==> src/rtl/bcd_timekeeper_scan_pkg.sv <==
// Shared constants for the BCD timekeeper: active-low 7-segment glyphs and BCD limits.
// Pure declarations; no logic, no latency.
package bcd_timekeeper_scan_pkg;

  localparam logic [6:0] SEG_BLANK        = 7'h7F;
  localparam logic [6:0] SEG_ALL_ON       = 7'h00;
  localparam logic [3:0] BCD_DIGIT_MAX    = 4'd9;
  localparam int         PAIR_LIMIT_LOWER = 59;

  function automatic logic [7:0] to_bcd8(input int v);
    return {4'(v / 10), 4'(v % 10)};
  endfunction

  // Segment order {g,f,e,d,c,b,a}; a 0 lights the segment.
  function automatic logic [6:0] seg_glyph(input logic [3:0] nib);
    logic [6:0] g;
    case (nib)
      4'd0:    g = 7'h40;
      4'd1:    g = 7'h79;
      4'd2:    g = 7'h24;
      4'd3:    g = 7'h30;
      4'd4:    g = 7'h19;
      4'd5:    g = 7'h12;
      4'd6:    g = 7'h02;
      4'd7:    g = 7'h78;
      4'd8:    g = 7'h00;
      4'd9:    g = 7'h10;
      default: g = SEG_BLANK;
    endcase
    return g;
  endfunction

endpackage

==> src/rtl/bcd_timekeeper_scan_pair_counter.sv <==
// Two-digit BCD counter 00..LIMIT with parallel load, clear and ripple carry-out.
// Value registered one cycle after inc/clr/load; no backpressure.
module bcd_pair_counter
  import bcd_timekeeper_scan_pkg::*;
#(
  parameter int LIMIT = 59
) (
  input  logic       clk,
  input  logic       resetn,
  input  logic       inc,
  input  logic       clr,
  input  logic       load,
  input  logic [7:0] load_val,
  output logic [7:0] value,
  output logic [7:0] value_nxt,
  output logic       at_max,
  output logic       carry
);

  localparam logic [7:0] MAX_BCD = to_bcd8(LIMIT);

  logic [7:0] value_q, value_d;

  assign at_max = (value_q == MAX_BCD);
  assign carry  = inc & at_max;

  always_comb begin
    value_d = value_q;
    if (load) begin
      value_d = load_val;
    end else if (clr) begin
      value_d = '0;
    end else if (inc) begin
      if (at_max) begin
        value_d = '0;
      end else if (value_q[3:0] == BCD_DIGIT_MAX) begin
        value_d = {value_q[7:4] + 4'd1, 4'd0};
      end else begin
        value_d = {value_q[7:4], value_q[3:0] + 4'd1};
      end
    end
  end

  always_ff @(posedge clk or negedge resetn) begin
    if (!resetn) value_q <= '0;
    else         value_q <= value_d;
  end

  assign value     = value_q;
  assign value_nxt = value_d;

endmodule

==> src/rtl/bcd_timekeeper_scan.sv <==
// BCD MM:SS / HH:MM:SS timekeeper with multiplexed 7-segment scan; alarm compare under ALARM_MATCH_EN.
// time_bcd, anode and seg are registered (1-cycle latency); no backpressure, loads always accepted or rejected.
module bcd_timekeeper_scan
  import bcd_timekeeper_scan_pkg::*;
#(
  parameter int NUM_DIGITS = 4,
  parameter int TOP_LIMIT  = 59,
  parameter int TICK_DIV   = 100000000,
  parameter int SCAN_DIV   = 100000
) (
  input  logic                    clk,
  input  logic                    resetn,
  input  logic                    run,
  input  logic                    load,
  input  logic [4*NUM_DIGITS-1:0] load_value,
  output logic                    load_err,
  input  logic [NUM_DIGITS-1:0]   edit_sel,
  output logic [4*NUM_DIGITS-1:0] time_bcd,
  output logic                    wrap,
  input  logic                    alarm_en,
  input  logic [4*NUM_DIGITS-1:0] alarm_time,
  input  logic                    alarm_ack,
  output logic                    alarm_hit,
  output logic [NUM_DIGITS-1:0]   anode,
  output logic [6:0]              seg
);

  localparam int         NUM_PAIRS = NUM_DIGITS / 2;
  localparam int         TW        = $clog2(TICK_DIV);
  localparam int         SW        = $clog2(SCAN_DIV + 1);
  localparam int         IW        = 3;
  localparam logic [7:0] TOP_BCD   = to_bcd8(TOP_LIMIT);
  localparam logic [7:0] LOWER_BCD = to_bcd8(PAIR_LIMIT_LOWER);

  logic [TW-1:0]           presc_q, presc_d, blink_q, blink_d;
  logic [SW-1:0]           scan_cnt_q, scan_cnt_d;
  logic [IW-1:0]           scan_idx_q, scan_idx_d;
  logic [NUM_DIGITS-1:0]   anode_q, anode_d;
  logic [6:0]              seg_q, seg_d;
  logic                    load_err_q, load_err_d, wrap_q, wrap_d;
  logic                    tick, load_ok, load_apply, blink_phase, cur_edit;
  logic [7:0]              pair;
  logic [3:0]              cur_nib;
  logic [4*NUM_DIGITS-1:0] time_q, time_nxt;
  logic [NUM_PAIRS-1:0]    pair_inc, pair_max, pair_carry;
  logic                    unused_top_carry;

  // Load wins over tick, so a load cycle never also advances the time.
  assign tick = run & ~load & (presc_q == TW'(TICK_DIV - 1));

  always_comb begin
    presc_d = presc_q;
    if (load)     presc_d = '0;
    else if (run) presc_d = (presc_q == TW'(TICK_DIV - 1)) ? '0 : presc_q + 1'b1;
  end

  // BCD byte order matches numeric order once both nibbles are <= 9.
  always_comb begin
    load_ok = 1'b1;
    pair    = '0;
    for (int p = 0; p < NUM_PAIRS; p++) begin
      pair = load_value[8*p +: 8];
      if (pair[3:0] > BCD_DIGIT_MAX || pair[7:4] > BCD_DIGIT_MAX) load_ok = 1'b0;
      if (pair > ((p == NUM_PAIRS - 1) ? TOP_BCD : LOWER_BCD))     load_ok = 1'b0;
    end
  end

  assign load_apply = load & load_ok;
  assign load_err_d = load & ~load_ok;
  assign wrap_d     = tick & (&pair_max);
  assign pair_inc   = {pair_carry[NUM_PAIRS-2:0], tick};
  assign unused_top_carry = pair_carry[NUM_PAIRS-1];

  for (genvar g = 0; g < NUM_PAIRS; g++) begin : g_pair
    bcd_pair_counter #(
      .LIMIT((g == NUM_PAIRS - 1) ? TOP_LIMIT : PAIR_LIMIT_LOWER)
    ) u_pair (
      .clk      (clk),
      .resetn   (resetn),
      .inc      (pair_inc[g]),
      .clr      (wrap_d),
      .load     (load_apply),
      .load_val (load_value[8*g +: 8]),
      .value    (time_q[8*g +: 8]),
      .value_nxt(time_nxt[8*g +: 8]),
      .at_max   (pair_max[g]),
      .carry    (pair_carry[g])
    );
  end

`ifdef ALARM_MATCH_EN
  logic alarm_hit_q, alarm_hit_d;

  // A fresh match on the same cycle as an ack keeps the flag set.
  always_comb begin
    alarm_hit_d = alarm_hit_q & ~alarm_ack;
    if ((load_apply | tick) && alarm_en && (time_nxt == alarm_time)) alarm_hit_d = 1'b1;
  end

  always_ff @(posedge clk or negedge resetn) begin
    if (!resetn) alarm_hit_q <= 1'b0;
    else         alarm_hit_q <= alarm_hit_d;
  end

  assign alarm_hit = alarm_hit_q;
`else
  logic unused_alarm;
  assign unused_alarm = ^{alarm_en, alarm_time, alarm_ack, time_nxt};
  assign alarm_hit    = 1'b0;
`endif

  always_comb begin
    scan_cnt_d = (scan_cnt_q == SW'(SCAN_DIV - 1)) ? '0 : scan_cnt_q + 1'b1;
    scan_idx_d = scan_idx_q;
    if (scan_cnt_q == SW'(SCAN_DIV - 1)) begin
      scan_idx_d = (scan_idx_q == IW'(NUM_DIGITS - 1)) ? '0 : scan_idx_q + 1'b1;
    end
    blink_d = (blink_q == TW'(TICK_DIV - 1)) ? '0 : blink_q + 1'b1;
  end

  assign blink_phase = (blink_q >= TW'(TICK_DIV / 2));

  // anode and seg come from the same index so they register together.
  always_comb begin
    cur_nib  = 4'hF;
    cur_edit = 1'b0;
    anode_d  = '1;
    for (int i = 0; i < NUM_DIGITS; i++) begin
      if (scan_idx_q == IW'(i)) begin
        cur_nib    = time_q[4*i +: 4];
        cur_edit   = edit_sel[i];
        anode_d[i] = 1'b0;
      end
    end
    if (alarm_hit)                                        seg_d = SEG_ALL_ON;
    else if (cur_nib > BCD_DIGIT_MAX || (cur_edit && blink_phase)) seg_d = SEG_BLANK;
    else                                                  seg_d = seg_glyph(cur_nib);
  end

  always_ff @(posedge clk or negedge resetn) begin
    if (!resetn) begin
      presc_q    <= '0;
      blink_q    <= '0;
      scan_cnt_q <= '0;
      scan_idx_q <= '0;
      anode_q    <= '1;
      seg_q      <= SEG_BLANK;
      load_err_q <= 1'b0;
      wrap_q     <= 1'b0;
    end else begin
      presc_q    <= presc_d;
      blink_q    <= blink_d;
      scan_cnt_q <= scan_cnt_d;
      scan_idx_q <= scan_idx_d;
      anode_q    <= anode_d;
      seg_q      <= seg_d;
      load_err_q <= load_err_d;
      wrap_q     <= wrap_d;
    end
  end

  assign time_bcd = time_q;
  assign wrap     = wrap_q;
  assign load_err = load_err_q;
  assign anode    = anode_q;
  assign seg      = seg_q;

endmodule

==> config.mk <==
export PLATFORM = asap7
export DESIGN_NAME = bcd_timekeeper_scan
export DESIGN_NICKNAME = d
export VERILOG_FILES = /design/src/rtl/bcd_timekeeper_scan_pkg.sv /design/src/rtl/bcd_timekeeper_scan_pair_counter.sv /design/src/rtl/bcd_timekeeper_scan.sv
export SDC_FILE = /design/constraint.sdc
export NUM_CORES = 1
export LEC_CHECK = 0
export BUFFER_PORTS_ARGS = -buffer_cell BUFx4_ASAP7_75t_R
export CAP_MARGIN = 0
export CORE_ASPECT_RATIO = 0.8
export CORE_UTILIZATION = 54
export CORNER = BC
export DETAILED_ROUTE_END_ITERATION = 7
export PLACE_DENSITY = 0.79
export SYNTH_ARGS = -nofsm -noshare
export SYNTH_HDL_FRONTEND = slang
export SYNTH_HIERARCHICAL = 1
export SYNTH_MINIMUM_KEEP_SIZE = 0
export SYNTH_SLANG_ARGS = --single-unit
==> constraint.sdc <==
# times in ps, capacitances in fF
create_clock -name clk -period 320 [get_ports clk]
set_input_delay 16 -clock clk [delete_from_list [all_inputs] [get_ports clk]]
set_output_delay 16 -clock clk [all_outputs]
set_load 3 [all_outputs]
==> results of run 1 <==
final timing paths:
check                         startpoint                   endpoint  slack [ps]  cells past startpoint
max in group asynchronous         resetn                   anode[0]         242                      2
min in group clk           load_value[8]  g_pair[1].u_pair/value[0]           5                      4
setup reg to reg             presc_q[15]  g_pair[1].u_pair/value[7]          -5                     12
hold reg to reg               blink_q[0]                 blink_q[0]          43                      0
hold / removal                    resetn  g_pair[1].u_pair/value[2]        0.08                      2
setup / recovery             presc_q[15]  g_pair[1].u_pair/value[7]          -5                     12
registers in the layout, indices dropped and copies added (netlist names):
signal               count
scan_cnt_q              17
scan_idx_q               3
anode                    4
load_err                 1
seg                      7
presc_q                 27
g_pair.u_pair/value     16
blink_q                 27
wrap                     1
metal layers:
layer	global-route usage	wire, µm	vias up
M1	-	-	2314
M4	0.0303	161	57
M6	0	0	0
M5	0.0245	48	0
M7	0	0	-
M2	0.233	587	3350
M3	0.199	804	393
cells in the final DEF, fill, tap and decap left out, types with 2 or more instances in the layout:
master       instances
INVx2                5
BUFx12               2
AOI21x1              7
OR2x2               26
AO221x1              5
OAI21x1             29
INVx3                3
AND4x2               2
NOR2x1              17
OR3x1               46
AND5x2               2
TIEHIx1            103
AO22x1               3
OR4x1               19
BUFx3               45
OA21x2              10
AO32x1              10
OR2x4                2
AND4x1               7
INVx1               69
INVx4                3
XOR2x2              20
OR3x4                3
OA211x2             18
AO21x1              18
NAND2x1             25
OR5x1               15
AND5x1               4
BUFx2               34
AND2x2              27
DFFASRHQNx1        103
BUFx4               61
AND3x1              28
XNOR2x2             12
power by group:
part	internal [µW]	switching [µW]
clock network	118	162
registers	369	41.1
logic	169	171
stage by stage:
stage | TNS [ps] | total power, µW | util
finish | -9.13 | 1030 | 0.683
global route | -30.1 | 1060 | 0.683
CTS | -10.5 | 1030 | 0.680
detailed placement | -38.2 | 749 | 0.650
global placement | -27.7 | 744 | 0.650
floorplan | -123 | 638 | -
repair_timing:
item	CTS	global route
endpoints found under the hold margin	22	4
setup buffers	3	3
pin swaps	7	3
endpoints found under the setup margin	5	5
hold buffers	32	2
gates resized for setup	1	0
cell type report:
| class | instances | area, µm² |
|---|---|---|
| clock buffers | 11 | 1.39 |
| clock inverters | 4 | 0.335 |
| fillers | 740 | 47.3 |
| inverters | 77 | 3.56 |
| multi-input cells | 366 | 39.1 |
| flip-flops and latches | 103 | 39.0 |
| well taps | 80 | 2.33 |
| tie cells | 104 | 4.55 |
| repair buffers | 131 | 11.7 |
critical path, cell delays in order, from the launching register on:
cell and delay [ps]:
DFFASRHQNx1 45, OR2x2 20, OR5x1 36, NOR2x1 13
AND5x2 31, INVx2 7, OR5x1 34, NOR2x2 10
AND4x2 32, INVx2 7, OR5x2 39, OR3x1 22
AO32x1 21
==> out/metrics.yaml, run 1 <==
p_leak_uw: 0.0543
ant_nets: 0
period_needed_ps: 325
yosysWarnings: 34
worstPathRequired_ps: 366
area_growth_pct: 22.9
clk_pin_slew_ps: 22
crit_type: "flop to flop"
grt_pass1_vias: 5656
vias: 6114
setup_viol: 3
crit_path_start_kind: "flop"
power.density_nw_per_um2: 10100
max-vdd-ir-drop_v: 0.00362
place_ws_ps: -11.6
gp_congestion: 0.574
first_iter_violations: 170
fin_crit_sh: 1.01
core_um2: 149
synthesis.area_um2: 83.0
fp.dieW_um: 15.9
cts-root-buf: "BUFx4"
whs_ps: 0.0771
drv_cap: 0
n_antenna_cell: 0
rows: 40
layout.cells.non_filler: 876
io_buffers: 52
skew_ps: 3.50
violations: "negative setup slack"
ios: 72
nNetsFinal: 834
htree_levels: 3
cts_tree: "done"
grt_max_degree: 104
synth_cells: 569
clock_sinks: 103
worst-slew-pin-transition_ps: 241
dr.pass1.iters: 4
worst_hold_path_type: "input port to asynchronous set/reset pin"
syn_area_per_cell_um2: 0.146
drive_gt1_frac: 0.356
placed_area_um2: 97.1
die_h_um: 13.1
status: "finished with violations"
initial_core_util: 0.556
slew_viol_final: 0
hold_viol_final: 0
max_freq_ghz: 3.08
rsz0062_at_grt: "yes"
grt_usage: 0.0990
routed_wl_mm: 1.60
max-slew-margin-rel: 0.248
avgRoutedWirePerCell_um: 1.83
cp_max_fo: 4
clockBufferDepth: 2
critPathArrivalTime_ps: 370
fin_area_um2: 102
dp.cells: 821
dpl.hpwl_mm: 1.18
worstSkewPairLatency_ps: 50
grt_pass1_wl_mm: 2.66
end_kind: "flop"
die-area_um2: 208
numCtsBuffers: 9
setup_slack_ps: -4.50
avgViaCountPerCell: 6.98
drc: 0
grt-ovfl-total: 0
Power figures use the tool's default switching activity.
==> run 2: changes to the inputs <==
--- a/config.mk
+++ b/config.mk
@@ -12,6 +12,7 @@
 export CORNER = BC
 export DETAILED_ROUTE_END_ITERATION = 7
 export PLACE_DENSITY = 0.79
+export SKIP_CTS_REPAIR_TIMING = 1
 export SYNTH_ARGS = -nofsm -noshare
 export SYNTH_HDL_FRONTEND = slang
 export SYNTH_HIERARCHICAL = 1
==> run 2 against run 1 <==
The run ends with negative hold slack, negative setup slack unresolved. Clock-buffer cell count unchanged. Sequential cell count unchanged. Critical path depth is the same. First-iteration DRC count increased by 8.2%. Die area is the same. Register-to-register slack got worse by 3 ps. Largest power group unchanged. Highest routed layer unchanged.
==> out/metrics.yaml, run 2 (same netlist as run 1, synthesis figures left out) <==
status: "finished with violations"
violations: "negative hold slack, negative setup slack"
clk_pin_slew_ps: 22
ios: 72
first_iter_violations: 184
use_m4: 0.0320
switching_share: 0.363
core_um2: 149
hold_viol_final: 3
top_regs: "blink_q (27), presc_q (27), scan_cnt_q (17)"
reg2reg_depth: 12
slew_viol_final: 0
grt_pass1_vias: 5483
routed_wl_mm: 1.61
htree_levels: 3
max_freq_ghz: 3.05
drv_cap: 0
io_buffers: 52
crit_path_start_kind: "flop"
m2_length_um: 589
slowest_stage: "DFFASRHQNx1"
cp_max_fo: 4
seqPwrFrac: 0.399
ant_nets: 0
max-slew-margin-rel: 0.128
comb_power_share: 0.330
rsz0062_at_grt: "yes"
worst_hold_path_type: "input port to asynchronous set/reset pin"
utilization: 0.682
fin_crit_sh: 1.02
timing.rr.start: "presc_q[15]"
end_kind: "flop"
vias: 6125
power.density_nw_per_um2: 10100
max-vdd-ir-drop_v: 0.00362
grt_use_m3: 0.190
power.total_uw: 1030
critPathArrivalTime_ps: 374
worstSkewPairLatency_ps: 51
crit_type: "flop to flop"
dr_wl_m4_um: 163
dr.pass1.iters: 4
whs_ps: -4.79
intPower_uw: 656
grt_usage: 0.0959
avgViaCountPerCell: 7.02
worst-slew-pin-transition_ps: 279
rows: 40
startpoint: "presc_q[15]"
final_cell_mix: "DFFASRHQNx1, TIEHIx1, INVx1"
reg2reg_setup_slack_ps: -8
switchingPower_uw: 374
grt.m2_usage: 0.228
avgRoutedWirePerCell_um: 1.85
fp.dieW_um: 15.9
clockPowerShare: 0.271
clockBufferDepth: 2
cts_tree: "done"
p_leak_uw: 0.0539
worstPathRequired_ps: 366
dr_wl_m3_um: 809
critPathTopFamily: "simple AND/OR/NAND/NOR gates"
numCtsBuffers: 9
grt_pass1_wl_mm: 2.57
n_antenna_cell: 0
period_needed_ps: 328
drc: 0
cts-root-buf: "BUFx4"
fin_area_um2: 102
fillers: 743
layout.cells.non_filler: 873
clock_sinks: 103
die_h_um: 13.1
initial_core_util: 0.556
placed_area_um2: 97.1
die-area_um2: 208
slowest_delay_ps: 45
grt-ovfl-total: 0
drive_gt1_frac: 0.353
area_growth_pct: 22.6
nNetsFinal: 831
skew_ps: 4.23
grt.busiest_layer: "M2"
path_cells: "OR2x2 -> OR5x1 -> NOR2x1 -> AND5x2 -> INVx2 -> OR5x1 -> NOR2x2 -> AND4x2 -> INVx2 -> OR5x2 -> OR3x1 -> AO32x1"
setup_viol: 4
setup_slack_ps: -7.87
dp.cells: 821
gp_congestion: 0.574
grt_max_degree: 104
dpl.hpwl_mm: 1.18
reg2reg_to: "g_pair[1].u_pair/value[7]"
cp_num_buf_inv: 2
[run 2: final cells by class]
type                            count  area [µm²]  share of cell area
Clock buffer                       11        1.39              0.0136
Clock inverter                      4       0.335             0.00330
Inverter                           77        3.56              0.0350
Multi-Input combinational cell    366        39.1               0.384
Sequential cell                   103        39.0               0.384
Tap cell                           80        2.33              0.0229
Tie cell                          104        4.55              0.0447
Timing Repair Buffer              128        11.5               0.113
[run 2: how the worst max path moves through the flow]
stage / endpoint / depth (start not counted)
2_1_floorplan: g_pair[1].u_pair/value[7] / 13
3_3_place_gp: g_pair[1].u_pair/value[7] / 12
3_5_place_dp: g_pair[1].u_pair/value[7] / 12
4_1_cts: g_pair[1].u_pair/value[7] / 12
5_1_grt: g_pair[1].u_pair/value[7] / 12
6_report: g_pair[1].u_pair/value[7] / 12
[run 2: per-layer routing]
layer	share of wire	up-vias
M6	0	0
M2	0.37	3364
M5	0.032	0
M1	-	2308
M3	0.50	398
M7	0	-
M4	0.10	55
[run 2: power by group through the flow]
stage	combinational (µW)	sequential (µW)	clock, µW
2_1_floorplan	223	415	0
3_3_place_gp	325	419	0
3_5_place_dp	329	420	0
4_1_cts	329	409	284
5_1_grt	353	413	297
6_report	340	411	279
[run 2: through the flow]
step	hold slack, ps	TNS, ps	setup WS (ps)
2_1_floorplan	-9.79	-123	-32.3
3_3_place_gp	34.8	-27.7	-9.36
3_5_place_dp	35.5	-38.2	-11.6
4_1_cts	-21.8	-67.8	-18.1
5_1_grt	0.0479	-54.4	-14.6
6_report	-4.79	-22.2	-7.87
